[src/rtl/loader_pkg.sv]
// -----------------------------------------------------------------------------
// loader_pkg
// Shared definitions for the boot loader: the loader state encoding and the
// fixed size of the word-count header that precedes every image.
// -----------------------------------------------------------------------------
package loader_pkg;

    typedef enum logic [2:0] {
        LD_HEADER,
        LD_PAYLOAD,
        LD_CHECK,
        LD_RUN,
        LD_ERROR
    } loader_state_t;

    localparam int HEADER_BYTES = 4;

endpackage

[src/rtl/byte_packer.sv]
// -----------------------------------------------------------------------------
// byte_packer
// Assembles a stream of bytes into WORD_BYTES-wide words. With BIG_ENDIAN the
// first byte of a word ends up in the most significant byte, otherwise in the
// least significant byte.
//
// Ports:
//   clk        - clock, rising edge
//   reset      - asynchronous active-high reset
//   clear      - synchronous clear, drops any partially assembled word
//   byte_valid - byte_in is consumed this cycle
//   byte_in    - incoming byte
//   word_done  - combinational: this byte completes a word
//   word_out   - combinational: the word including this cycle's byte
// -----------------------------------------------------------------------------
module byte_packer #(
    parameter int WORD_BYTES = 4,
    parameter bit BIG_ENDIAN = 1'b1
) (
    input  logic                    clk,
    input  logic                    reset,
    input  logic                    clear,
    input  logic                    byte_valid,
    input  logic [7:0]              byte_in,
    output logic                    word_done,
    output logic [8*WORD_BYTES-1:0] word_out
);

    localparam int WORD_W = 8 * WORD_BYTES;
    localparam int IDX_W  = (WORD_BYTES > 1) ? $clog2(WORD_BYTES) : 1;

    logic [WORD_W-1:0] shift_reg;
    logic [WORD_W-1:0] shift_next;
    logic [IDX_W-1:0]  byte_idx;
    logic              last_byte;

    // Big-endian shifts left and appends at the bottom; little-endian shifts
    // right and inserts at the top, so the first byte drifts down to the LSB.
    always_comb begin
        if (BIG_ENDIAN) begin
            shift_next = (shift_reg << 8) | WORD_W'(byte_in);
        end else begin
            shift_next = (shift_reg >> 8) | (WORD_W'(byte_in) << (8 * (WORD_BYTES - 1)));
        end
    end

    assign last_byte = (byte_idx == IDX_W'(WORD_BYTES - 1));
    assign word_done = byte_valid && last_byte;
    assign word_out  = shift_next;

    always_ff @(posedge clk or posedge reset) begin
        if (reset) begin
            shift_reg <= '0;
            byte_idx  <= '0;
        end else if (clear) begin
            shift_reg <= '0;
            byte_idx  <= '0;
        end else if (byte_valid) begin
            shift_reg <= shift_next;
            byte_idx  <= last_byte ? '0 : byte_idx + IDX_W'(1);
        end
    end

endmodule

[src/rtl/boot_loader.sv]
// -----------------------------------------------------------------------------
// boot_loader
// Receives a framed program image from the RX FIFO (big-endian 32-bit word
// count, payload bytes, optional 8-bit additive checksum), packs the payload
// into instruction words, writes them to consecutive instruction-memory
// addresses and raises in_execution once the image is complete and verified.
//
// Ports:
//   clk, reset      - clock and asynchronous active-high reset
//   restart         - synchronous pulse, abandons the load and waits for a header
//   rx_valid/rx_data- head byte of the RX FIFO
//   rx_pop          - combinational, head byte consumed this cycle
//   write_enable    - registered one-cycle instruction-memory write strobe
//   write_address   - registered word address
//   write_data      - registered packed word
//   in_execution    - registered, image loaded and verified
//   load_error      - registered, oversize header or checksum mismatch
//   words_loaded    - registered count of words written (one extra bit so a
//                     full 2^ADDR_WIDTH image does not wrap)
// -----------------------------------------------------------------------------
module boot_loader #(
    parameter int WORD_BYTES = 4,
    parameter int ADDR_WIDTH = 16,
    parameter bit BIG_ENDIAN = 1'b1,
    parameter bit CHECKSUM   = 1'b1
) (
    input  logic                    clk,
    input  logic                    reset,
    input  logic                    restart,
    input  logic                    rx_valid,
    input  logic [7:0]              rx_data,
    output logic                    rx_pop,
    output logic                    write_enable,
    output logic [ADDR_WIDTH-1:0]   write_address,
    output logic [8*WORD_BYTES-1:0] write_data,
    output logic                    in_execution,
    output logic                    load_error,
    output logic [ADDR_WIDTH:0]     words_loaded
);

    import loader_pkg::*;

    localparam int          HDR_W     = 8 * HEADER_BYTES;
    localparam int          HC_W      = $clog2(HEADER_BYTES);
    localparam logic [32:0] MAX_WORDS = 33'(1) << ADDR_WIDTH;

    loader_state_t             state;
    logic [HDR_W-9:0]          header_shift;
    logic [HDR_W-1:0]          header_next;
    logic [HC_W-1:0]           header_cnt;
    logic [ADDR_WIDTH:0]       word_target;
    logic [ADDR_WIDTH:0]       words_next;
    logic [7:0]                sum;
    logic                      packer_valid;
    logic                      word_done;
    logic [8*WORD_BYTES-1:0]   packed_word;

    // restart takes priority over the FIFO so a byte present during restart
    // stays in the FIFO and becomes the first header byte afterwards.
    assign rx_pop = rx_valid && !restart &&
                    (state inside {LD_HEADER, LD_PAYLOAD, LD_CHECK});

    assign packer_valid = rx_pop && (state == LD_PAYLOAD);
    assign header_next  = {header_shift, rx_data};
    assign words_next   = words_loaded + (ADDR_WIDTH + 1)'(1);

    byte_packer #(
        .WORD_BYTES (WORD_BYTES),
        .BIG_ENDIAN (BIG_ENDIAN)
    ) u_packer (
        .clk        (clk),
        .reset      (reset),
        .clear      (restart),
        .byte_valid (packer_valid),
        .byte_in    (rx_data),
        .word_done  (word_done),
        .word_out   (packed_word)
    );

    // Loader FSM with all outputs registered. The header count is compared on
    // a 33-bit scale so a count of exactly 2^ADDR_WIDTH is accepted. The
    // words-loaded counter doubles as the write address of the next word.
    always_ff @(posedge clk or posedge reset) begin
        if (reset) begin
            state         <= LD_HEADER;
            header_shift  <= '0;
            header_cnt    <= '0;
            word_target   <= '0;
            sum           <= '0;
            write_enable  <= 1'b0;
            write_address <= '0;
            write_data    <= '0;
            in_execution  <= 1'b0;
            load_error    <= 1'b0;
            words_loaded  <= '0;
        end else begin
            write_enable <= 1'b0;
            if (restart) begin
                state        <= LD_HEADER;
                header_shift <= '0;
                header_cnt   <= '0;
                word_target  <= '0;
                sum          <= '0;
                in_execution <= 1'b0;
                load_error   <= 1'b0;
                words_loaded <= '0;
            end else if (rx_pop) begin
                case (state)
                    LD_HEADER: begin
                        header_shift <= header_next[HDR_W-9:0];
                        header_cnt   <= header_cnt + HC_W'(1);
                        if (header_cnt == HC_W'(HEADER_BYTES - 1)) begin
                            header_cnt  <= '0;
                            word_target <= (ADDR_WIDTH + 1)'(header_next);
                            if ({1'b0, header_next} > MAX_WORDS) begin
                                state      <= LD_ERROR;
                                load_error <= 1'b1;
                            end else if (header_next == '0) begin
                                if (CHECKSUM) begin
                                    state <= LD_CHECK;
                                end else begin
                                    state        <= LD_RUN;
                                    in_execution <= 1'b1;
                                end
                            end else begin
                                state <= LD_PAYLOAD;
                            end
                        end
                    end
                    LD_PAYLOAD: begin
                        sum <= sum + rx_data;
                        if (word_done) begin
                            write_enable  <= 1'b1;
                            write_address <= words_loaded[ADDR_WIDTH-1:0];
                            write_data    <= packed_word;
                            words_loaded  <= words_next;
                            if (words_next == word_target) begin
                                if (CHECKSUM) begin
                                    state <= LD_CHECK;
                                end else begin
                                    state        <= LD_RUN;
                                    in_execution <= 1'b1;
                                end
                            end
                        end
                    end
                    LD_CHECK: begin
                        if (rx_data == sum) begin
                            state        <= LD_RUN;
                            in_execution <= 1'b1;
                        end else begin
                            state      <= LD_ERROR;
                            load_error <= 1'b1;
                        end
                    end
                    default: begin
                    end
                endcase
            end
        end
    end

endmodule

[config.mk]
export PLATFORM = ihp-sg13g2
export DESIGN_NAME = boot_loader
export DESIGN_NICKNAME = d
export VERILOG_FILES = /design/src/rtl/loader_pkg.sv /design/src/rtl/byte_packer.sv /design/src/rtl/boot_loader.sv
export SDC_FILE = /design/constraint.sdc
export NUM_CORES = 1
export LEC_CHECK = 0
export BUFFER_PORTS_ARGS = -buffer_cell sg13g2_buf_4
export CORE_MARGIN = 24
export CORE_UTILIZATION = 53
export DETAILED_ROUTE_END_ITERATION = 7
export PLACE_DENSITY = 0.78
export SYNTH_ARGS = -nofsm -noshare
export SYNTH_HDL_FRONTEND = slang
export SYNTH_SLANG_ARGS = --single-unit
[constraint.sdc]
create_clock -name clk -period 3.35 [get_ports clk]
set_input_delay 0.5025 -clock clk [delete_from_list [all_inputs] [get_ports clk]]
set_output_delay 0.5025 -clock clk [all_outputs]
set_load 0.02 [all_outputs]
[ihp-sg13g2_excerpts/config.mk]
# Some lines of ihp-sg13g2/config.mk
# The design's config.mk overrides what is set with ?=.
export DONT_USE_CELLS += \
sg13g2_lgcp_1 \
sg13g2_sighold \
sg13g2_slgcp_1 \
sg13g2_dfrbp_2
export IO_PLACER_V ?= Metal2
export IO_PLACER_H ?= Metal3
export MIN_ROUTING_LAYER    ?= Metal2
export MAX_ROUTING_LAYER    ?= Metal5
[ihp-sg13g2_excerpts/tech.lef]
# Some lines of ihp-sg13g2/lef/sg13g2_tech.lef
LAYER Metal1
  TYPE ROUTING ;
  DIRECTION HORIZONTAL ;
  PITCH 0.42 ;
  WIDTH 0.16 ;
END Metal1
LAYER Metal2
  TYPE ROUTING ;
  DIRECTION VERTICAL ;
  PITCH 0.48 ;
  WIDTH 0.20 ;
END Metal2
LAYER Metal3
  TYPE ROUTING ;
  DIRECTION HORIZONTAL ;
  PITCH 0.42 ;
  WIDTH 0.20 ;
END Metal3
LAYER Metal4
  TYPE ROUTING ;
  DIRECTION VERTICAL ;
  PITCH 0.48 ;
  WIDTH 0.20 ;
END Metal4
LAYER Metal5
  TYPE ROUTING ;
  DIRECTION HORIZONTAL ;
  PITCH 0.42 ;
  WIDTH 0.20 ;
END Metal5
# Some lines of ihp-sg13g2/lef/sg13g2_stdcell.lef
SITE CoreSite
  CLASS CORE ;
  SIZE 0.48 BY 3.78 ;
END CoreSite
[ihp-sg13g2_excerpts/setRC.tcl]
# Some lines of ihp-sg13g2/setRC.tcl
# kohm/um and pF/um, for estimates until the routed wires are extracted.
set_layer_rc -layer Metal2 -resistance 2.53519E-03 -capacitance 1.69121E-04
set_layer_rc -layer Metal3 -resistance 1.54329E-03 -capacitance 1.82832E-04
set_layer_rc -layer Metal4 -resistance 6.31424E-04 -capacitance 1.66454E-04
set_layer_rc -layer Metal5 -resistance 6.84051E-04 -capacitance 8.57431E-05
set_wire_rc -signal -resistance 2.07259E-03 -capacitance 1.73072E-04
set_wire_rc -clock -resistance 2.48603E-03 -capacitance 1.44812E-04
[ihp-sg13g2_excerpts/cells.lib]
/* Parts of the Liberty data used for synthesis and timing (excerpt, values as in the source). It
   holds, for a selection of cell families, the type with the most total area after synthesis of the
   first run. Some cells of the worst setup path after synthesis of the first run are included.
   Delay tables are given for some arcs of that path, cut to the rows and columns near its slews and
   loads. Where several tables fit an arc's edges, the slowest sets its delay; tables that set no
   delay on this path are left out. The other tables are samples, cut to their first index points.
   Other cells, attributes and tables are omitted. */
/* ihp-sg13g2/lib/sg13g2_stdcell_typ_1p20V_25C.lib */
library (sg13g2_stdcell_typ_1p20V_25C) {
  delay_model : table_lookup;
  capacitive_load_unit (1,pf);
  leakage_power_unit : "1pW";
  time_unit : "1ns";
  voltage_unit : "1V";
  nom_temperature : 25;
  nom_voltage : 1.2;
  operating_conditions (sg13g2_stdcell_typ_1p20V_25C) {
    process : 1;
    temperature : 25;
    voltage : 1.2;
  }
  lu_table_template (TIMING_DELAY_7x7ds1) {
    variable_1 : input_net_transition;
    variable_2 : total_output_net_capacitance;
  }
  power_lut_template (passive_POWER_7x1ds1) {
    variable_1 : input_transition_time;
  }
  cell (sg13g2_a21oi_1) {
    area : 9.072;
    cell_leakage_power : 114.477;
    pin (Y) {
      direction : "output";
      function : "!((A1*A2)+B1)";
      max_capacitance : 0.3;
    }
    pin (A1) {
      direction : "input";
      capacitance : 0.00301392;
    }
    pin (A2) {
      direction : "input";
      capacitance : 0.00304949;
    }
    pin (B1) {
      direction : "input";
      capacitance : 0.00287829;
    }
  }
  cell (sg13g2_a221oi_1) {
    area : 14.5152;
    pin (Y) {
      direction : "output";
      function : "!((A1*A2)+(B1*B2)+C1)";
      max_capacitance : 0.3;
      timing () {
        related_pin : "B2";
        timing_sense : negative_unate;
        timing_type : combinational;
        when : "(A1 * !A2 * B1 * !C1)";
        cell_rise (TIMING_DELAY_7x7ds1) {
          index_1 ("0.0186, 0.0966, 0.174");
          index_2 ("0.001, 0.0234");
          values ( \
            "0.107336, 0.3069", \
            "0.136267, 0.33759", \
            "0.157489, 0.364341" \
          );
        }
      }
    }
    pin (A1) {
      direction : "input";
      capacitance : 0.00296655;
    }
    pin (A2) {
      direction : "input";
      capacitance : 0.00300247;
    }
    pin (B1) {
      direction : "input";
      capacitance : 0.00292453;
    }
    pin (B2) {
      direction : "input";
      capacitance : 0.00302059;
    }
    pin (C1) {
      direction : "input";
      capacitance : 0.0028559;
    }
  }
  cell (sg13g2_and2_1) {
    area : 9.072;
    pin (X) {
      direction : "output";
      function : "(A*B)";
      max_capacitance : 0.3;
      timing () {
        related_pin : "B";
        timing_sense : positive_unate;
        timing_type : combinational;
        cell_rise (TIMING_DELAY_7x7ds1) {
          index_1 ("0.0186, 0.0966");
          index_2 ("0.001, 0.0234");
          values ( \
            "0.0708644, 0.139707", \
            "0.101782, 0.171414" \
          );
        }
      }
    }
    pin (A) {
      direction : "input";
      capacitance : 0.00254256;
    }
    pin (B) {
      direction : "input";
      capacitance : 0.00253612;
    }
  }
  cell (sg13g2_buf_2) {
    area : 9.072;
    pin (X) {
      direction : "output";
      function : "A";
      max_capacitance : 0.6;
      timing () {
        related_pin : "A";
        timing_sense : positive_unate;
        timing_type : combinational;
        cell_fall (TIMING_DELAY_7x7ds1) {
          index_1 ("0.0186, 0.0966");
          index_2 ("0.001, 0.0468");
          values ( \
            "0.0610477, 0.122568", \
            "0.0973287, 0.160149" \
          );
        }
      }
    }
    pin (A) {
      direction : "input";
      capacitance : 0.00261926;
    }
  }
  cell (sg13g2_dfrbpq_1) {
    area : 48.9888;
    cell_leakage_power : 510.516;
    pin (Q) {
      direction : "output";
      function : "IQ";
      max_capacitance : 0.3;
    }
    pin (CLK) {
      direction : "input";
      capacitance : 0.00276968;
      internal_power () {
        rise_power (passive_POWER_7x1ds1) {
          index_1 ("0.0186, 0.0966, 0.174");
          values ( \
            "0.0110468, 0.0106605, 0.0106869" \
          );
        }
      }
    }
    pin (D) {
      direction : "input";
      capacitance : 0.00141962;
    }
    pin (RESET_B) {
      direction : "input";
      capacitance : 0.00508666;
    }
    ff (IQ,IQN) {
      clear : "RESET_B'";
      clocked_on : "CLK";
      next_state : "D";
    }
  }
  cell (sg13g2_inv_2) {
    area : 7.2576;
    pin (Y) {
      direction : "output";
      function : "!(A)";
      max_capacitance : 0.6;
      timing () {
        related_pin : "A";
        timing_sense : negative_unate;
        timing_type : combinational;
        cell_rise (TIMING_DELAY_7x7ds1) {
          index_1 ("0.0186, 0.0966");
          index_2 ("0.001, 0.0468, 0.078");
          values ( \
            "0.0178818, 0.0843021, 0.127549", \
            "0.0336635, 0.126716, 0.171697" \
          );
        }
      }
    }
    pin (A) {
      direction : "input";
      capacitance : 0.00567488;
    }
  }
  cell (sg13g2_mux2_1) {
    area : 18.144;
    cell_leakage_power : 246.339;
    pin (X) {
      direction : "output";
      function : "(!S*A0)+(S*A1)";
      max_capacitance : 0.3;
    }
    pin (A0) {
      direction : "input";
      capacitance : 0.00278055;
    }
    pin (A1) {
      direction : "input";
      capacitance : 0.00288461;
    }
    pin (S) {
      direction : "input";
      capacitance : 0.00505031;
    }
  }
  cell (sg13g2_nand2_1) {
    area : 7.2576;
    cell_leakage_power : 81.2456;
    pin (Y) {
      direction : "output";
      function : "!(A*B)";
      max_capacitance : 0.3;
    }
    pin (A) {
      direction : "input";
      capacitance : 0.00288593;
    }
    pin (B) {
      direction : "input";
      capacitance : 0.00297812;
    }
  }
  cell (sg13g2_nand3_1) {
    area : 9.072;
    pin (Y) {
      direction : "output";
      function : "!(A*B*C)";
      max_capacitance : 0.3;
      timing () {
        related_pin : "C";
        timing_sense : negative_unate;
        timing_type : combinational;
        cell_fall (TIMING_DELAY_7x7ds1) {
          index_1 ("0.0186, 0.0966, 0.174");
          index_2 ("0.001, 0.0234");
          values ( \
            "0.0571511, 0.192513", \
            "0.0828929, 0.223763", \
            "0.099889, 0.250183" \
          );
        }
      }
    }
    pin (A) {
      direction : "input";
      capacitance : 0.00287977;
    }
    pin (B) {
      direction : "input";
      capacitance : 0.00300949;
    }
    pin (C) {
      direction : "input";
      capacitance : 0.00297917;
    }
  }
  cell (sg13g2_nor4_2) {
    area : 21.7728;
    pin (Y) {
      direction : "output";
      function : "!(A+B+C+D)";
      max_capacitance : 0.6;
      timing () {
        related_pin : "D";
        timing_sense : negative_unate;
        timing_type : combinational;
        cell_rise (TIMING_DELAY_7x7ds1) {
          index_1 ("0.0186, 0.0966, 0.174");
          index_2 ("0.001, 0.0468, 0.078");
          values ( \
            "0.0622659, 0.339914, 0.524625", \
            "0.0865372, 0.365531, 0.550956", \
            "0.10441, 0.392836, 0.578081" \
          );
        }
      }
    }
    pin (A) {
      direction : "input";
      capacitance : 0.00575888;
    }
    pin (B) {
      direction : "input";
      capacitance : 0.00571716;
    }
    pin (C) {
      direction : "input";
      capacitance : 0.00567206;
    }
    pin (D) {
      direction : "input";
      capacitance : 0.00553397;
    }
  }
  cell (sg13g2_or4_1) {
    area : 14.5152;
    pin (X) {
      direction : "output";
      function : "(A+B+C+D)";
      max_capacitance : 0.3;
      timing () {
        related_pin : "C";
        timing_sense : positive_unate;
        timing_type : combinational;
        cell_fall (TIMING_DELAY_7x7ds1) {
          index_1 ("0.0186, 0.0966, 0.174");
          index_2 ("0.001, 0.0234");
          values ( \
            "0.166238, 0.252877", \
            "0.191865, 0.279143", \
            "0.213231, 0.301363" \
          );
        }
      }
    }
    pin (A) {
      direction : "input";
      capacitance : 0.00258785;
    }
    pin (B) {
      direction : "input";
      capacitance : 0.00249715;
    }
    pin (C) {
      direction : "input";
      capacitance : 0.00246439;
    }
    pin (D) {
      direction : "input";
      capacitance : 0.00238229;
    }
  }
  cell (sg13g2_xnor2_1) {
    area : 14.5152;
    cell_leakage_power : 194.767;
    pin (Y) {
      direction : "output";
      function : "!(A^B)";
      max_capacitance : 0.3;
    }
    pin (A) {
      direction : "input";
      capacitance : 0.00562179;
    }
    pin (B) {
      direction : "input";
      capacitance : 0.00508831;
    }
  }
}
* Word-level counts from Yosys, hierarchy flattened
Index checks and enable logic that the tools add are counted.
** Operators by class
- Reductions and logical operators :: 26
- Divide/modulo/power cells :: 0
- Order comparisons :: 1
- Bitwise logic cells :: 2
- Muxes and demuxes :: 46
- Shift-type cells :: 0
- Add/subtract/negate cells :: 4
- Multiply operators :: 0
- Eq/ne operators :: 11
** Operators by type and width (number)
- $mux W17 :: 8
- $mux W24 :: 5
- $gt A32 B17 Y1 const B :: 1
- $logic_not A32 Y1 :: 1
- $or A32 B8 Y32 :: 1
- $mux W8 :: 3
- $mux W3 :: 7
- $add A17 B1 Y17 const B :: 1
- $eq A17 B17 Y1 :: 1
- $mux W2 :: 8
- $reduce_bool A2 Y1 :: 8
- $mux W1 :: 13
- $ne A3 B2 Y1 const B :: 4
- $reduce_and A5 Y1 :: 2
- $pmux W3 S3 :: 1
- $reduce_and A3 Y1 :: 3
- $add A8 B8 Y8 :: 1
- $eq A8 B8 Y1 :: 1
- $reduce_bool A3 Y1 :: 2
- $add A2 B1 Y2 const B :: 2
- $eq A2 B2 Y1 const B :: 2
- $logic_and A1 B1 Y1 :: 4
- $reduce_and A2 Y1 :: 2
- $reduce_and A4 Y1 :: 1
- 8 further kinds :: 8
** Storage, ports and cells
- Latch bits :: 0
- Input bits :: 12
- RAM bits :: 0
- Register bits :: 148
- Memory bits (read-only) :: 0
- Memories kept :: 0
- Output and inout bits :: 69

* Logic depth before layout (Yosys ltp)
Gate-level depths: netlist of the first run.
- Depth after elaboration :: 9
- Mapped depth :: 11
- Mapped depth without buffers :: 8

* By module
Synthesis of the first run repeated with hierarchy kept, for this count alone.
** Unflattened totals
- Cell total of the unflattened synthesis :: 746
- Area, all modules :: 13863.6 µm²
** By module, submodules not included
- boot_loader :: instances 1, sequential area each 5976.6 µm², area each 11434.2 µm², cells each 623
- byte_packer :: instances 1, sequential area each 1273.7 µm², area each 2429.5 µm², cells each 123

* Worst setup path after synthesis of the first run
Ideal clock, no wire load.
- Path kind :: input port to flip-flop
- From :: input rx_valid
- To :: register state[1]
- Slack :: 1.723 ns
- Library setup time :: 0.138 ns
- Cell stages on the path :: 10
- Arrival time :: 1.489 ns
- Required time :: 3.212 ns
- Path through :: inv_1 nor4_2 buf_2 and2_1 nand3_1 buf_2 inv_2 nand4_1 or4_1 a221oi_1
** Between the ends
- Cells in the longest elaborated chain, start to end :: 6
- Elaborated cells on any way between the ends :: 7
** Ends and longest elaborated chain
- from (decl) :: RTL line boot_loader.sv:30 : input logic rx_valid,
- $logic_and A1 B1 Y1 (*) (2 in series) :: RTL line boot_loader.sv:60 : assign rx_pop = rx_valid && !restart &&
- $logic_and A1 B1 Y1 :: RTL line boot_loader.sv:63 : assign packer_valid = rx_pop && (state == LD_PAYLOAD);
- $logic_and A1 B1 Y1 :: RTL line byte_packer.sv:48 : assign word_done = byte_valid && last_byte;
- $ne A3 B2 Y1 (no line)
- $reduce_and A5 Y1 (no line) (*)
- to (signal assigned) :: RTL line boot_loader.sv:85 : state <= LD_HEADER;
- to (signal assigned) :: RTL line boot_loader.sv:99 : state <= LD_HEADER;
- to (signal assigned) :: RTL line boot_loader.sv:116 : state <= LD_ERROR;
- to (decl) :: RTL line boot_loader.sv:47 : loader_state_t state;
Every way passes the cells marked *; elsewhere a longest branch is shown, timed or not.
A chain may end at the register's enable or synchronous reset.

* Final worst setup path of the first run
- From :: register state[0]
- To :: register write_data[13]
** Between the ends
- Cells in the longest elaborated chain, start to end :: 6
- Elaborated cells on any way between the ends :: 8
** Ends and longest elaborated chain
- $eq A3 B1 Y1, or another cell as far along :: RTL line boot_loader.sv:61, boot_loader.sv:63, boot_loader.sv:108
- $reduce_bool A3 Y1 :: RTL line boot_loader.sv:61 : (state inside {LD_HEADER, LD_PAYLOAD, LD_CHECK});
- $logic_and A1 B1 Y1 :: RTL line boot_loader.sv:60
- $logic_and A1 B1 Y1 :: RTL line boot_loader.sv:63
- $logic_and A1 B1 Y1 :: RTL line byte_packer.sv:48
- $reduce_and A4 Y1 (no line) (*)
- to (signal assigned) :: RTL line boot_loader.sv:135 : write_data <= packed_word;
- to (decl) :: RTL line boot_loader.sv:35 : output logic [8*WORD_BYTES-1:0] write_data,
Marked as above.

* The excerpt's cells in the synthesized netlist of the first run
** Instances and area
- dfrbpq_1 :: number 148, total area 7250.3 µm²
- mux2_1 :: number 68, total area 1233.8 µm²
- nand2_1 :: number 117, total area 849.1 µm²
- a21oi_1 :: number 69, total area 626.0 µm²
- xnor2_1 :: number 33, total area 479.0 µm²
- nand3_1 :: number 22, total area 199.6 µm²
- buf_2 :: number 11, total area 99.8 µm²
- and2_1 :: number 9, total area 81.6 µm²
- a221oi_1 :: number 5, total area 72.6 µm²
- nor4_2 :: number 2, total area 43.5 µm²
- inv_2 :: number 2, total area 14.5 µm²
- or4_1 :: number 1, total area 14.5 µm²
- types not in the excerpt (20) :: number 238, total area 2226.2 µm²
- all cells :: number 725, total area 13190.6 µm²

* Worst setup path after synthesis of the first run, arc by arc
Ideal clock, no wire load.
** Start of the path
- Path kind :: input port to flip-flop
- Arrival at the input port :: 0.5025 ns
** Arc by arc
- inv_1 :: pins A -> Y, edge in and out rise -> fall, input slew 0.0000 ns, load capacitance 0.0081 pF, arc delay 0.0298 ns, output arrival 0.5322 ns
- nor4_2 :: pins D -> Y, edge in and out fall -> rise, input slew 0.0274 ns, load capacitance 0.0027 pF, arc delay 0.0751 ns, output arrival 0.6073 ns
- buf_2 :: pins A -> X, edge in and out rise -> rise, input slew 0.0885 ns, load capacitance 0.0307 pF, arc delay 0.1358 ns, output arrival 0.7431 ns
- and2_1 :: pins B -> X, edge in and out rise -> rise, input slew 0.0742 ns, load capacitance 0.0080 pF, arc delay 0.1145 ns, output arrival 0.8576 ns
- nand3_1 :: pins C -> Y, edge in and out rise -> fall, input slew 0.0466 ns, load capacitance 0.0026 pF, arc delay 0.0761 ns, output arrival 0.9336 ns
- buf_2 :: pins A -> X, edge in and out fall -> fall, input slew 0.0553 ns, load capacitance 0.0182 pF, arc delay 0.1014 ns, output arrival 1.0350 ns
- inv_2 :: pins A -> Y, edge in and out fall -> rise, input slew 0.0415 ns, load capacitance 0.0190 pF, arc delay 0.0516 ns, output arrival 1.0867 ns
- nand4_1 :: pins A -> Y, edge in and out rise -> fall, input slew 0.0491 ns, load capacitance 0.0024 pF, arc delay 0.0788 ns, output arrival 1.1655 ns
- or4_1 :: pins C -> X, edge in and out fall -> fall, input slew 0.0711 ns, load capacitance 0.0055 pF, arc delay 0.2010 ns, output arrival 1.3665 ns
- a221oi_1 :: pins B2 -> Y, edge in and out fall -> rise, input slew 0.0501 ns, load capacitance 0.0014 pF, arc delay 0.1227 ns, output arrival 1.4892 ns
** End of the path
- Arrival time :: 1.4892 ns
- Required time :: 3.2118 ns
- Slack :: 1.7226 ns

==> results of run 1 <==
## metrics by stage
step | instance area, um2 | hold WS, ps | instances
2_1_floorplan | 13200 | 277 | 725
3_3_place_gp | 14400 | 278 | 824
3_5_place_dp | 14400 | 279 | 824
4_1_cts | 16000 | 302 | 885
5_1_grt | 16000 | 302 | 885
6_report | 16000 | 298 | 885
## power groups by stage
stage | registers, mW | clock network [mW] | logic, mW
floorplan | 2.62 | 0 | 0.379
global placement | 2.64 | 0 | 0.461
detailed placement | 2.64 | 0 | 0.478
CTS | 2.62 | 2.05 | 0.483
global route | 2.63 | 2.14 | 0.535
finish | 2.62 | 2.04 | 0.487
## worst max path at each step
stage,to,slack [ps],cells past startpoint
6_report,write_data[13]$_DFFE_PP0P_,1180,8
5_1_grt,write_data[22]$_DFFE_PP0P_,1030,8
4_1_cts,write_data[19]$_DFFE_PP0P_,1200,8
3_5_place_dp,write_data[13]$_DFFE_PP0P_,1000,9
3_3_place_gp,write_data[1]$_DFFE_PP0P_,1150,9
2_1_floorplan,header_cnt[0]$_DFFE_PP0P_,120,1
## cell type report
class | instances | area, um2 | share of cell area
Timing Repair Buffer | 160 | 1740 | 0.109
Sequential cell | 148 | 7250 | 0.454
Clock inverter | 12 | 65.3 | 0.00409
Clock buffer | 49 | 1500 | 0.0942
Multi-Input combinational cell | 503 | 5330 | 0.334
Inverter | 13 | 74.4 | 0.00466
## metal layers
layer   GRT usage  part of all wire
Metal2      0.207              0.52
Metal3      0.124              0.44
Metal4    0.00293             0.047
Metal5          0                 0
## cell families (layout without fill, tap and decap cells)
logic type	count (synthesis)	count (layout)	share of synthesized area
buffers and inverters	74	234	0.0462
and+or+nand+nor	277	277	0.177
muxes	68	68	0.0935
xor gates and xnor gates	49	49	0.0539
DFF	148	148	0.550
AOI/OAI and AO/OA	109	109	0.0794
## layout by cell type, fill, tap and decap left out
cell type / count
dfrbpq_1: 148
nand2_1: 117
buf_4: 80
buf_1: 80
a21oi_1: 69
mux2_1: 68
nor2_1: 50
xnor2_1: 33
buf_8: 33
o21ai_1: 25
inv_1: 23
nand3_1: 22
nor2b_1: 22
xor2_1: 16
buf_16: 16
nand4_1: 15
nor4_1: 12
and2_1: 9
nor3_1: 8
a21o_1: 7
nand2b_1: 6
a221oi_1: 5
or2_1: 3
a22oi_1: 3
and4_1: 3
inv_2: 2
nor4_2: 2
nor3_2: 2
nand3b_1: 2
or3_1: 2
or4_1: 1
and3_1: 1
## worst min-delay path, stage by stage (launching register included)
cell,delay (ps)
dfrbpq_1,180
a21oi_1,50
nor2_1,30
==> impl_metrics.csv, run 1 <==
group,metric,value,unit
status,run_status,"complete, but fails checks",
status,violations,"fanout limit",
die,floorplan.initialDensity,0.541,
die,die-width,206,um
sta,max_freq,0.460,GHz
logic_synthesis,ys.flop_type,"dfrbpq_1",
place,place_ws,1000,ps
logic_synthesis,synth_largest_type_area_fraction,0.550,
cells_and_area,largest_register_ffs,32,
power,internal_power,4.16,mW
cts,cts.hold.buffers_added,0,
min_path,worst_hold_path_type,"reg -> reg",
die,pin_count,81,
cts,ctsRootBufferMaster,"buf_8",
sta,rsz0062_at_grt,"false",
cts,cts_post_setup_buffers_inserted,0,
detailed_routing,routed-wl-metal4,1190,um
sta,hold_viol_final,0,
worst_setup_path,crit_fanout,8,
worst_setup_path,reg2reg_capture_point,"write_data[13]$_DFFE_PP0P_",
cells_and_area,fill_cells,1120,
sta,fin_tns_setup,0,ps
cts,clock-sinks,148,
power,peakVddDrop,12.6,mV
cts,h-tree-depth,5,
detailed_routing,wirelength_metal2,13100,um
die,placeableCoreArea,24400,um2
worst_setup_path,worst_path_largest_cell_delay,290,ps
die,num_rows,41,
global_route,grt_start_max_net_pins,17,
cells_and_area,final_layout_size_suffix_gt1_frac,0.153,
sta,max-slew-margin-rel,0.854,
job,maxCapViolCount,0,
logic_synthesis,ys_ff_latch,148,
worst_setup_path,crit_start,"state[0]$_DFFE_PP0P_",
detailed_routing,route.final.wire_length,25400,um
logic_synthesis,mean_cell_area_of_the_mapped_netlist,18.2,um2
worst_setup_path,cell_depth_of_the_worst_flop_to_flop_path,8,
power,fin_total_pwr,5.14,mW
sta,timing.clock.skew,5.87,ps
min_path,cells_on_worst_hold_path,2,
cts,clkLatencyLatePin,370,ps
cells_and_area,finalNetCount,887,
cells_and_area,layout-area-overhead-vs-synth,21.0,%
sta,fin_crit,2170,ps
sta,post-route-period-util,0.649,
sta,setup_viol,0,
min_path,min_from,"load_error$_DFFE_PP0P_",
power,switching_share,0.191,
logic_synthesis,cell_taking_the_most_area_after_synthesis,"dfrbpq_1",
worst_setup_path,worstReg2RegStart,"state[0]$_DFFE_PP0P_",
detailed_routing,dr_wl_metal3,11100,um
logic_synthesis,ys_top_cells_by_area,"dfrbpq_1 55%, mux2_1 9.4%, nand2_1 6.4%",
worst_setup_path,slowest_stage,"nor4_2",
detailed_routing,detail_route.vias_per_cell,6.55,
min_path,sink_of_the_worst_hold_path,"load_error$_DFFE_PP0P_",
worst_setup_path,cp_arrival,2420,ps
power,pwr-share-clk,0.396,
cts,cts_buffer_depth,3,
place,port_buffers,80,
detailed_routing,post_drt_wl_per_cell,28.7,um
place,final_wtd_congestion,0.541,
place,hpwlAfterDp,19000,um
logic_synthesis,nets_in_the_synthesized_netlist,737,
global_route,grt_pass1_wl,40300,um
detailed_routing,drt.antenna.violating_nets,0,
cts,clock_pin_transition_on_the_worst_setup_and_hold_timing_paths,30,ps
detailed_routing,drt_pass1_iterations,5,
worst_setup_path,critPathLaunchType,"flip-flop",
logic_synthesis,synth-seq-area-share,0.550,
detailed_routing,initialDrtViolationCount,389,
worst_setup_path,worst-path-buf-inv,4,
logic_synthesis,syn_area,13200,um2
worst_setup_path,critical_path.cell_chain,"inv_2 > nor4_2 > and2_1 > nand3_1 > inv_2 > buf_1 > buf_1 > mux2_1",
logic_synthesis,ys_top_cells_by_count,"148 x dfrbpq_1, 117 x nand2_1, 69 x a21oi_1",
detailed_routing,drcViolationCount,0,
logic_synthesis,yosysWarningCount,1,
sta,timing.final.max_slew_violations,0,
power,pwr_density_cell,322,nW/um2
global_route,antenna_found_initial,0,
power,power_switching,0.981,mW
worst_setup_path,crit_type,"reg -> reg",
worst_setup_path,crit_family,"simple AND/OR/NAND/NOR gates",
detailed_routing,route.vias.total,5798,
sta,worst_slew_pin_slew,366,ps
worst_setup_path,setup.reg_to_reg.worst_slack,1180,ps
cells_and_area,final_util,0.654,
worst_setup_path,end_kind,"flip-flop",
cts,cts_buffer_count,49,
sta,drv_fanout,1,
cells_and_area,antenna_cells_inserted,0,
power,proportion_of_power_drawn_by_combinational_gates,0.095,
die,fp.dieArea,42300,um2
die,die_y,206,um
global_route,grt_usage,0.0812,
logic_synthesis,library_cells_used_by_synthesis,32,
logic_synthesis,post-synth-top-count-cell,"dfrbpq_1",
cts,cts_tree,"built",
sta,timing.final.ws_setup,1180,ps
power,power.share.sequential,0.510,
die,well_tap_count,0,
logic_synthesis,netlist_instances,725,
global_route,globalRoute.totalOverflow,0,
cts,postCtsResizedCells,0,
power,static-leakage-power,651,nW
global_route,grt_pass1_vias,5906,
worst_setup_path,timing.critical_path.required,3590,ps
Power figures use the tool's default switching activity.
==> run 2, diff against run 1 <==
--- a/config.mk
+++ b/config.mk
@@ -7,9 +7,9 @@
 export LEC_CHECK = 0
 export BUFFER_PORTS_ARGS = -buffer_cell sg13g2_buf_4
 export CORE_MARGIN = 24
-export CORE_UTILIZATION = 53
+export CORE_UTILIZATION = 59
 export DETAILED_ROUTE_END_ITERATION = 7
-export PLACE_DENSITY = 0.78
+export PLACE_DENSITY = 0.83
 export SYNTH_ARGS = -nofsm -noshare
 export SYNTH_HDL_FRONTEND = slang
 export SYNTH_SLANG_ARGS = --single-unit
==> constraint.sdc (replaced) <==
create_clock -name clk -period 2 [get_ports clk]
set_input_delay 0.3 -clock clk [delete_from_list [all_inputs] [get_ports clk]]
set_output_delay 0.3 -clock clk [all_outputs]
set_load 0.02 [all_outputs]
==> run 2 against run 1 <==
  * The flow still finishes with violations (fanout limit)
  * Combinational power rose by 71%
  * Power rose by 68%
  * Cell count rose by 0.79%
  * Sequential power rose by 68%
  * Critical path depth fell by 1
  * Hold slack got worse by 160 ps
  * Sequential cell count did not move
  * Count of clock-buffer cells in the layout did not move
  * Sequential share of layout area fell by 0.19 points
  * Core utilization rose by 9.3 points
  * Critical endpoint is now state[1]$_DFFE_PP0P_
  * Largest power group unchanged
==> impl_metrics.csv, run 2 (synthesized netlist as in run 1, its figures left out) <==
group,metric,value,unit
worst_setup_path,slowest_stage,"nor3_2",
power,pwr_density_cell,538,nW/um2
die,floorplan.initialDensity,0.615,
die,die-width,198,um
worst_setup_path,worst_path_largest_cell_delay,340,ps
place,placed_area,14400,um2
place,hpwlAfterDp,19500,um
worst_setup_path,critPathLaunchType,"flip-flop",
global_route,grt_pass1_vias,5856,
global_route,grt_usage,0.0916,
sta,post-route-period-util,0.910,
cells_and_area,final_layout_size_suffix_gt1_frac,0.158,
global_route,grt_pass1_wl,41700,um
sta,fin_crit,1820,ps
sta,hold_viol_final,0,
worst_setup_path,setup.reg_to_reg.worst_slack,180,ps
detailed_routing,drcViolationCount,0,
cells_and_area,fill_cells,825,
cts,cts.hold.buffers_added,0,
place,port_buffers,80,
die,placeableCoreArea,21400,um2
place,final_wtd_congestion,0.538,
cts,cts_tree,"built",
detailed_routing,detail_route.vias_per_cell,6.73,
power,fin_total_pwr,8.63,mW
sta,drv_fanout,1,
worst_setup_path,critical_path.cell_chain,"nand4_1 > nor3_2 > nand3_1 > xnor2_1 > nand2_1 > or4_1 > a221oi_1",
worst_setup_path,crit_start,"words_loaded[4]$_DFFE_PP0P_",
global_route,antenna_found_initial,0,
worst_setup_path,cp-endpoint,"state[1]$_DFFE_PP0P_",
worst_setup_path,worstReg2RegStart,"words_loaded[4]$_DFFE_PP0P_",
worst_setup_path,cell_depth_of_the_worst_flop_to_flop_path,7,
die,well_tap_count,0,
sta,timing.final.max_slew_violations,0,
detailed_routing,route.vias.total,6007,
cts,cts_buffer_count,49,
die,num_rows,38,
job,maxCapViolCount,0,
cells_and_area,antenna_cells_inserted,0,
cells_and_area,final_util,0.748,
global_route,grt_start_max_net_pins,17,
detailed_routing,drt.antenna.violating_nets,0,
power,peakVddDrop,5.87,mV
sta,max_freq,0.550,GHz
cells_and_area,finalNetCount,894,
sta,timing.clock.skew,5.66,ps
power,static-leakage-power,475,nW
detailed_routing,initialDrtViolationCount,400,
sta,fin_tns_setup,0,ps
detailed_routing,post_drt_wl_per_cell,29.7,um
cells_and_area,mostFrequentLayoutCell,"dfrbpq_1",
sta,max-slew-margin-rel,0.844,
cells_and_area,finalInstanceArea,16000,um2
cts,clock-sinks,148,
cells_and_area,largest_register_ffs,32,
worst_setup_path,timing.critical_path.required,2210,ps
cts,clkLatencyLatePin,370,ps
sta,setup_viol,0,
global_route,globalRoute.totalOverflow,0,
worst_setup_path,crit_fanout,8,
die,pin_count,81,
cts,h-tree-depth,5,
cts,clock_pin_transition_on_the_worst_setup_and_hold_timing_paths,30,ps
min_path,min_from,"rx_data[6]",
min_path,worst_hold_path_type,"in -> reg",
detailed_routing,drt_pass1_iterations,5,
status,run_status,"complete, but fails checks",
cts,cts_buffer_depth,3,
cts,ctsRootBufferMaster,"buf_8",
cells_and_area,layout-area-overhead-vs-synth,21.6,%
worst_setup_path,crit_family,"simple AND/OR/NAND/NOR gates",
cells_and_area,final_cell_mix,"148 x dfrbpq_1, 117 x nand2_1, 82 x buf_1",
worst_setup_path,cp_num_cells,7,
worst_setup_path,end_kind,"flip-flop",
worst_setup_path,worst-path-buf-inv,0,
detailed_routing,route.final.wire_length,26500,um
worst_setup_path,cp_arrival,2030,ps
die,fp.dieArea,39000,um2
sta,rsz0062_at_grt,"false",
die,die_y,198,um
status,violations,"fanout limit",
worst_setup_path,reg2reg_capture_point,"state[1]$_DFFE_PP0P_",
worst_setup_path,crit_type,"reg -> reg",
sta,worst_slew_pin_slew,392,ps
-- run 2: area by class of cell --
class / count / area, um2 / area share
inverters: 13 / 76.2 / 0.00475
flip-flops and latches: 148 / 7250 / 0.452
clock inverters: 12 / 65.3 / 0.00407
repair buffers: 167 / 1810 / 0.113
clock buffers: 49 / 1500 / 0.0938
multi-input cells: 503 / 5330 / 0.332
-- run 2: per-layer routing --
| metal | part of all wire | track usage | wire (um) | up-vias |
|---|---|---|---|---|
| Metal2 | 0.53 | 0.244 | 14000 | 2852 |
| Metal1 | - | - | - | 2901 |
| Metal3 | 0.42 | 0.132 | 11100 | 254 |
| Metal4 | 0.054 | 0.00306 | 1420 | 0 |
| Metal5 | 0 | 0 | 0 | - |
-- run 2: per-stage QoR --
stage               instances  hold slack [ps]  setup WS, ps
finish                    892              139           180
detailed placement        829              284           131
global placement          829              277           252
floorplan                 725              277           205
global route              892              119          43.0
CTS                       890              126           168
-- run 2: worst reg2reg max path: stages (launching register included) --
cell and delay, ps:
dfrbpq_1 250, nand4_1 240, nor3_2 340, nand3_1 200, xnor2_1 120, nand2_1 80, or4_1 260, a221oi_1 180
-- run 2: worst min path at each step --
stage / to / depth (start not counted) / slack (ps)
after floorplan: header_shift[16]$_DFFE_PP0P_ / 2 / 280
after global placement: write_address[9]$_DFFE_PP0P_ / 2 / 280
after detailed placement: write_address[9]$_DFFE_PP0P_ / 2 / 280
after CTS: header_shift[6]$_DFFE_PP0P_ / 3 / 130
after global routing: header_shift[6]$_DFFE_PP0P_ / 3 / 120
final: header_shift[6]$_DFFE_PP0P_ / 3 / 140
-- run 2: power breakdown --
| part | total [mW] | switching (mW) | internal [mW] |
|---|---|---|---|
| Combinational | 0.832 | 0.514 | 0.318 |
| Sequential | 4.39 | 0.119 | 4.27 |
| Clock | 3.41 | 1.02 | 2.39 |
| Total | 8.63 | 1.66 | 6.97 |
-- run 2: timing repair --
| item | 4_1_cts | 5_1_grt |
|---|---|---|
| setup endpoints to repair | 0 | 1 |
| hold endpoints to repair | 0 | 0 |
| resized for setup | 0 | 0 |
| setup buffers | 0 | 2 |
==> run 3, diff against run 2 <==
--- a/config.mk
+++ b/config.mk
@@ -5,11 +5,13 @@
 export SDC_FILE = /design/constraint.sdc
 export NUM_CORES = 1
 export LEC_CHECK = 0
+export ABC_AREA = 1
 export BUFFER_PORTS_ARGS = -buffer_cell sg13g2_buf_4
 export CORE_MARGIN = 24
-export CORE_UTILIZATION = 59
+export CORE_UTILIZATION = 52
 export DETAILED_ROUTE_END_ITERATION = 7
-export PLACE_DENSITY = 0.83
+export GPL_ROUTABILITY_DRIVEN = 1
+export PLACE_DENSITY = 0.78
 export SYNTH_ARGS = -nofsm -noshare
 export SYNTH_HDL_FRONTEND = slang
 export SYNTH_SLANG_ARGS = --single-unit
==> constraint.sdc (replaced) <==
create_clock -name clk -period 1.65 [get_ports clk]
set_input_delay 0.2475 -clock clk [delete_from_list [all_inputs] [get_ports clk]]
set_output_delay 0.2475 -clock clk [all_outputs]
set_load 0.02 [all_outputs]
==> run 3 against run 2 <==
  * Core utilization is 4.7 points lower
  * Critical endpoint unchanged
  * Non-clock buffer count rose by 63
  * Largest power group unchanged
  * Power up 26%
  * Synthesized cell count increased by 0.97%
  * Synthesized area shrank 8.6%
  * Global-route usage decreased by 0.89 points
  * Clock power up 23%
  * Sequential cell count is the same
  * Count of clock-buffer cells in the layout unchanged
  * Via count fell by 0.80%
  * Die area rose by 2.8%
  * The flow finishes with violations (fanout limit, setup timing)
==> impl_metrics.csv, run 3 <==
group,metric,value,unit
sta,post-route-period-util,1.16,
worst_setup_path,end_kind,"flip-flop",
global_route,grt_usage,0.0827,
detailed_routing,dr_wl_metal3,10800,um
global_route,globalRoute.totalOverflow,0,
sta,rsz0062_at_grt,"true",
logic_synthesis,synth-seq-area-share,0.602,
cts,clkLatencyLatePin,380,ps
cts,cts_buffer_depth,3,
min_path,worst_hold_path_type,"in -> reg",
detailed_routing,routed-wl-metal4,1080,um
die,placeableCoreArea,22400,um2
sta,hold_viol_final,0,
worst_setup_path,cp_arrival,2170,ps
cells_and_area,fill_cells,987,
worst_setup_path,critPathLaunchType,"flip-flop",
detailed_routing,wirelength_metal2,13100,um
cells_and_area,final_util,0.701,
logic_synthesis,nets_in_the_synthesized_netlist,744,
cts,h-tree-depth,5,
cells_and_area,largest_register_ffs,32,
detailed_routing,drcViolationCount,0,
detailed_routing,route.final.wire_length,25000,um
cells_and_area,layout-area-overhead-vs-synth,30.5,%
cts,cts_buffer_count,49,
sta,max-slew-margin-rel,0.865,
status,violations,"fanout limit, setup timing",
detailed_routing,post_drt_wl_per_cell,25.2,um
sta,hold-worst-slack,71.2,ps
global_route,antenna_found_initial,0,
logic_synthesis,yosysWarningCount,1,
cells_and_area,area_of_the_multi_input_gates,4060,um2
place,port_buffers,80,
cts,ctsRootBufferMaster,"buf_8",
detailed_routing,maxUsedRoutingLayer,"Metal5",
sta,timing.final.max_slew_violations,0,
die,fp.dieArea,40100,um2
die,num_rows,39,
die,pin_count,81,
detailed_routing,drt_pass1_iterations,5,
logic_synthesis,ys_ff_latch,148,
logic_synthesis,mean_cell_area_of_the_mapped_netlist,16.5,um2
cts,cts.hold.buffers_added,0,
detailed_routing,drt.antenna.violating_nets,0,
global_route,grt_start_max_net_pins,17,
cts,cts_tree,"built",
sta,timing.clock.skew,12.7,ps
cts,clock_pin_transition_on_the_worst_setup_and_hold_timing_paths,30,ps
logic_synthesis,ys.flop_type,"dfrbpq_1",
detailed_routing,route.vias.total,5959,
worst_setup_path,timing.critical_path.required,1900,ps
sta,max_freq,0.521,GHz
logic_synthesis,netlist_instances,732,
logic_synthesis,ys_top_cells_by_area,"dfrbpq_1 60%, o21ai_1 11%, nand2_1 9.5%",
logic_synthesis,cell_taking_the_most_area_after_synthesis,"dfrbpq_1",
cells_and_area,mostFrequentLayoutCell,"o21ai_1",
cells_and_area,finalNetCount,992,
global_route,grt_pass1_vias,5933,
power,static-leakage-power,546,nW
logic_synthesis,synth_largest_type_area_fraction,0.602,
status,run_status,"complete, but fails checks",
sta,drv_fanout,1,
worst_setup_path,crit_fanout,3,
place,hpwlAfterDp,18100,um
logic_synthesis,ys_top_cells_by_count,"157 x nand2_1, 152 x o21ai_1, 148 x dfrbpq_1",
cells_and_area,antenna_cells_inserted,0,
worst_setup_path,crit_type,"reg -> reg",
die,die-width,200,um
die,die_y,200,um
job,maxCapViolCount,0,
detailed_routing,detail_route.vias_per_cell,6.02,
cells_and_area,final_layout_size_suffix_gt1_frac,0.172,
sta,fin_crit,1920,ps
die,floorplan.initialDensity,0.537,
global_route,grt_pass1_wl,38500,um
sta,worst_slew_pin_slew,338,ps
power,peakVddDrop,12.5,mV
sta,setup_viol,6,
power,pwr_density_cell,690,nW/um2
cells_and_area,regArea,7260,um2
detailed_routing,initialDrtViolationCount,432,
cells_and_area,final_cell_mix,"152 x o21ai_1, 150 x nand2_1, 143 x dfrbpq_1",
sta,timing.final.ws_setup,-270,ps
place,final_wtd_congestion,0.494,
logic_synthesis,syn_area,12100,um2
logic_synthesis,post-synth-top-count-cell,"nand2_1",
logic_synthesis,library_cells_used_by_synthesis,26,
cts,clock-sinks,148,
die,well_tap_count,0,
place,place_ws,-171,ps
run 3: cells by family (layout without fill, tap and decap cells):
kind of cell              after synthesis  in the layout  share of synthesized area
DFF                                   148            148                      0.602
buffers and inverters                 131            389                     0.0656
muxes                                   2              2                    0.00301
xor gates and xnor gates               25             25                     0.0301
AOI/OAI and AO/OA                     162            162                      0.122
and+or+nand+nor                       264            264                      0.178
run 3: area by class of cell:
type                    count  area share
clock inverters            12     0.00415
inverters                  98      0.0345
flip-flops and latches    148       0.462
multi-input cells         453       0.258
clock buffers              49      0.0956
repair buffers            230       0.146
run 3: worst max-delay path, stage by stage (launching register included):
cell and delay [ps]:
dfrbpq_2 190, nand2_2 60, nor3_2 90, nand4_1 180, nor3_2 130, buf_1 110, nand4_1 160, buf_1 120
nand2_1 50, nand2_1 90, xnor2_1 90, nand3_1 90, nor2_1 80, nand3_1 140, nand2_2 70, nand2_2 60
nand2_1 50, nand2_1 40
run 3: timing repair:
action / 4_1_cts / 5_1_grt
setup endpoints to repair: 3 / 22
pin swaps: 0 / 7
setup buffers: 1 / 29
gates cloned: 0 / 0
gates resized for setup: 1 / 19
run 3: power breakdown:
group	switching, mW	internal, mW	total (mW)
clock network	1.28	2.89	4.18
registers	0.162	5.37	5.54
logic	0.689	0.448	1.14
run 3: layer usage:
metal / global-route usage / up-vias
Metal5: 0 / -
Metal2: 0.208 / 2767
Metal3: 0.129 / 193
Metal4: 0.00268 / 6
Metal1: - / 2993
run 3: path summary, 6_finish.rpt:
kind,start,end,slack (ps),depth (start not counted)
hold / removal,rx_data[3],word_target[3]$_DFFE_PP0P_,70,3
setup reg to reg,words_loaded[0]$_DFFE_PP0P_,state[1]$_DFFE_PP0P_,-270,17
max in group asynchronous,reset,words_loaded[16]$_DFFE_PP0P_,1000,4
min in group asynchronous,reset,words_loaded[0]$_DFFE_PP0P_,240,3
hold reg to reg,header_shift[19]$_DFFE_PP0P_,header_shift[19]$_DFFE_PP0P_,290,2
setup / recovery,words_loaded[0]$_DFFE_PP0P_,state[1]$_DFFE_PP0P_,-270,17
run 3: per-stage QoR:
step	cells	setup TNS [ps]	power, mW	cell area [um2]
after global placement	903	-257	6.60	13900
after CTS	965	-497	10.8	15500
after floorplan	732	-610	6.23	12100
final	990	-1090	10.8	15700
after detailed placement	903	-697	6.65	13900
after global routing	990	-2360	11.2	15700
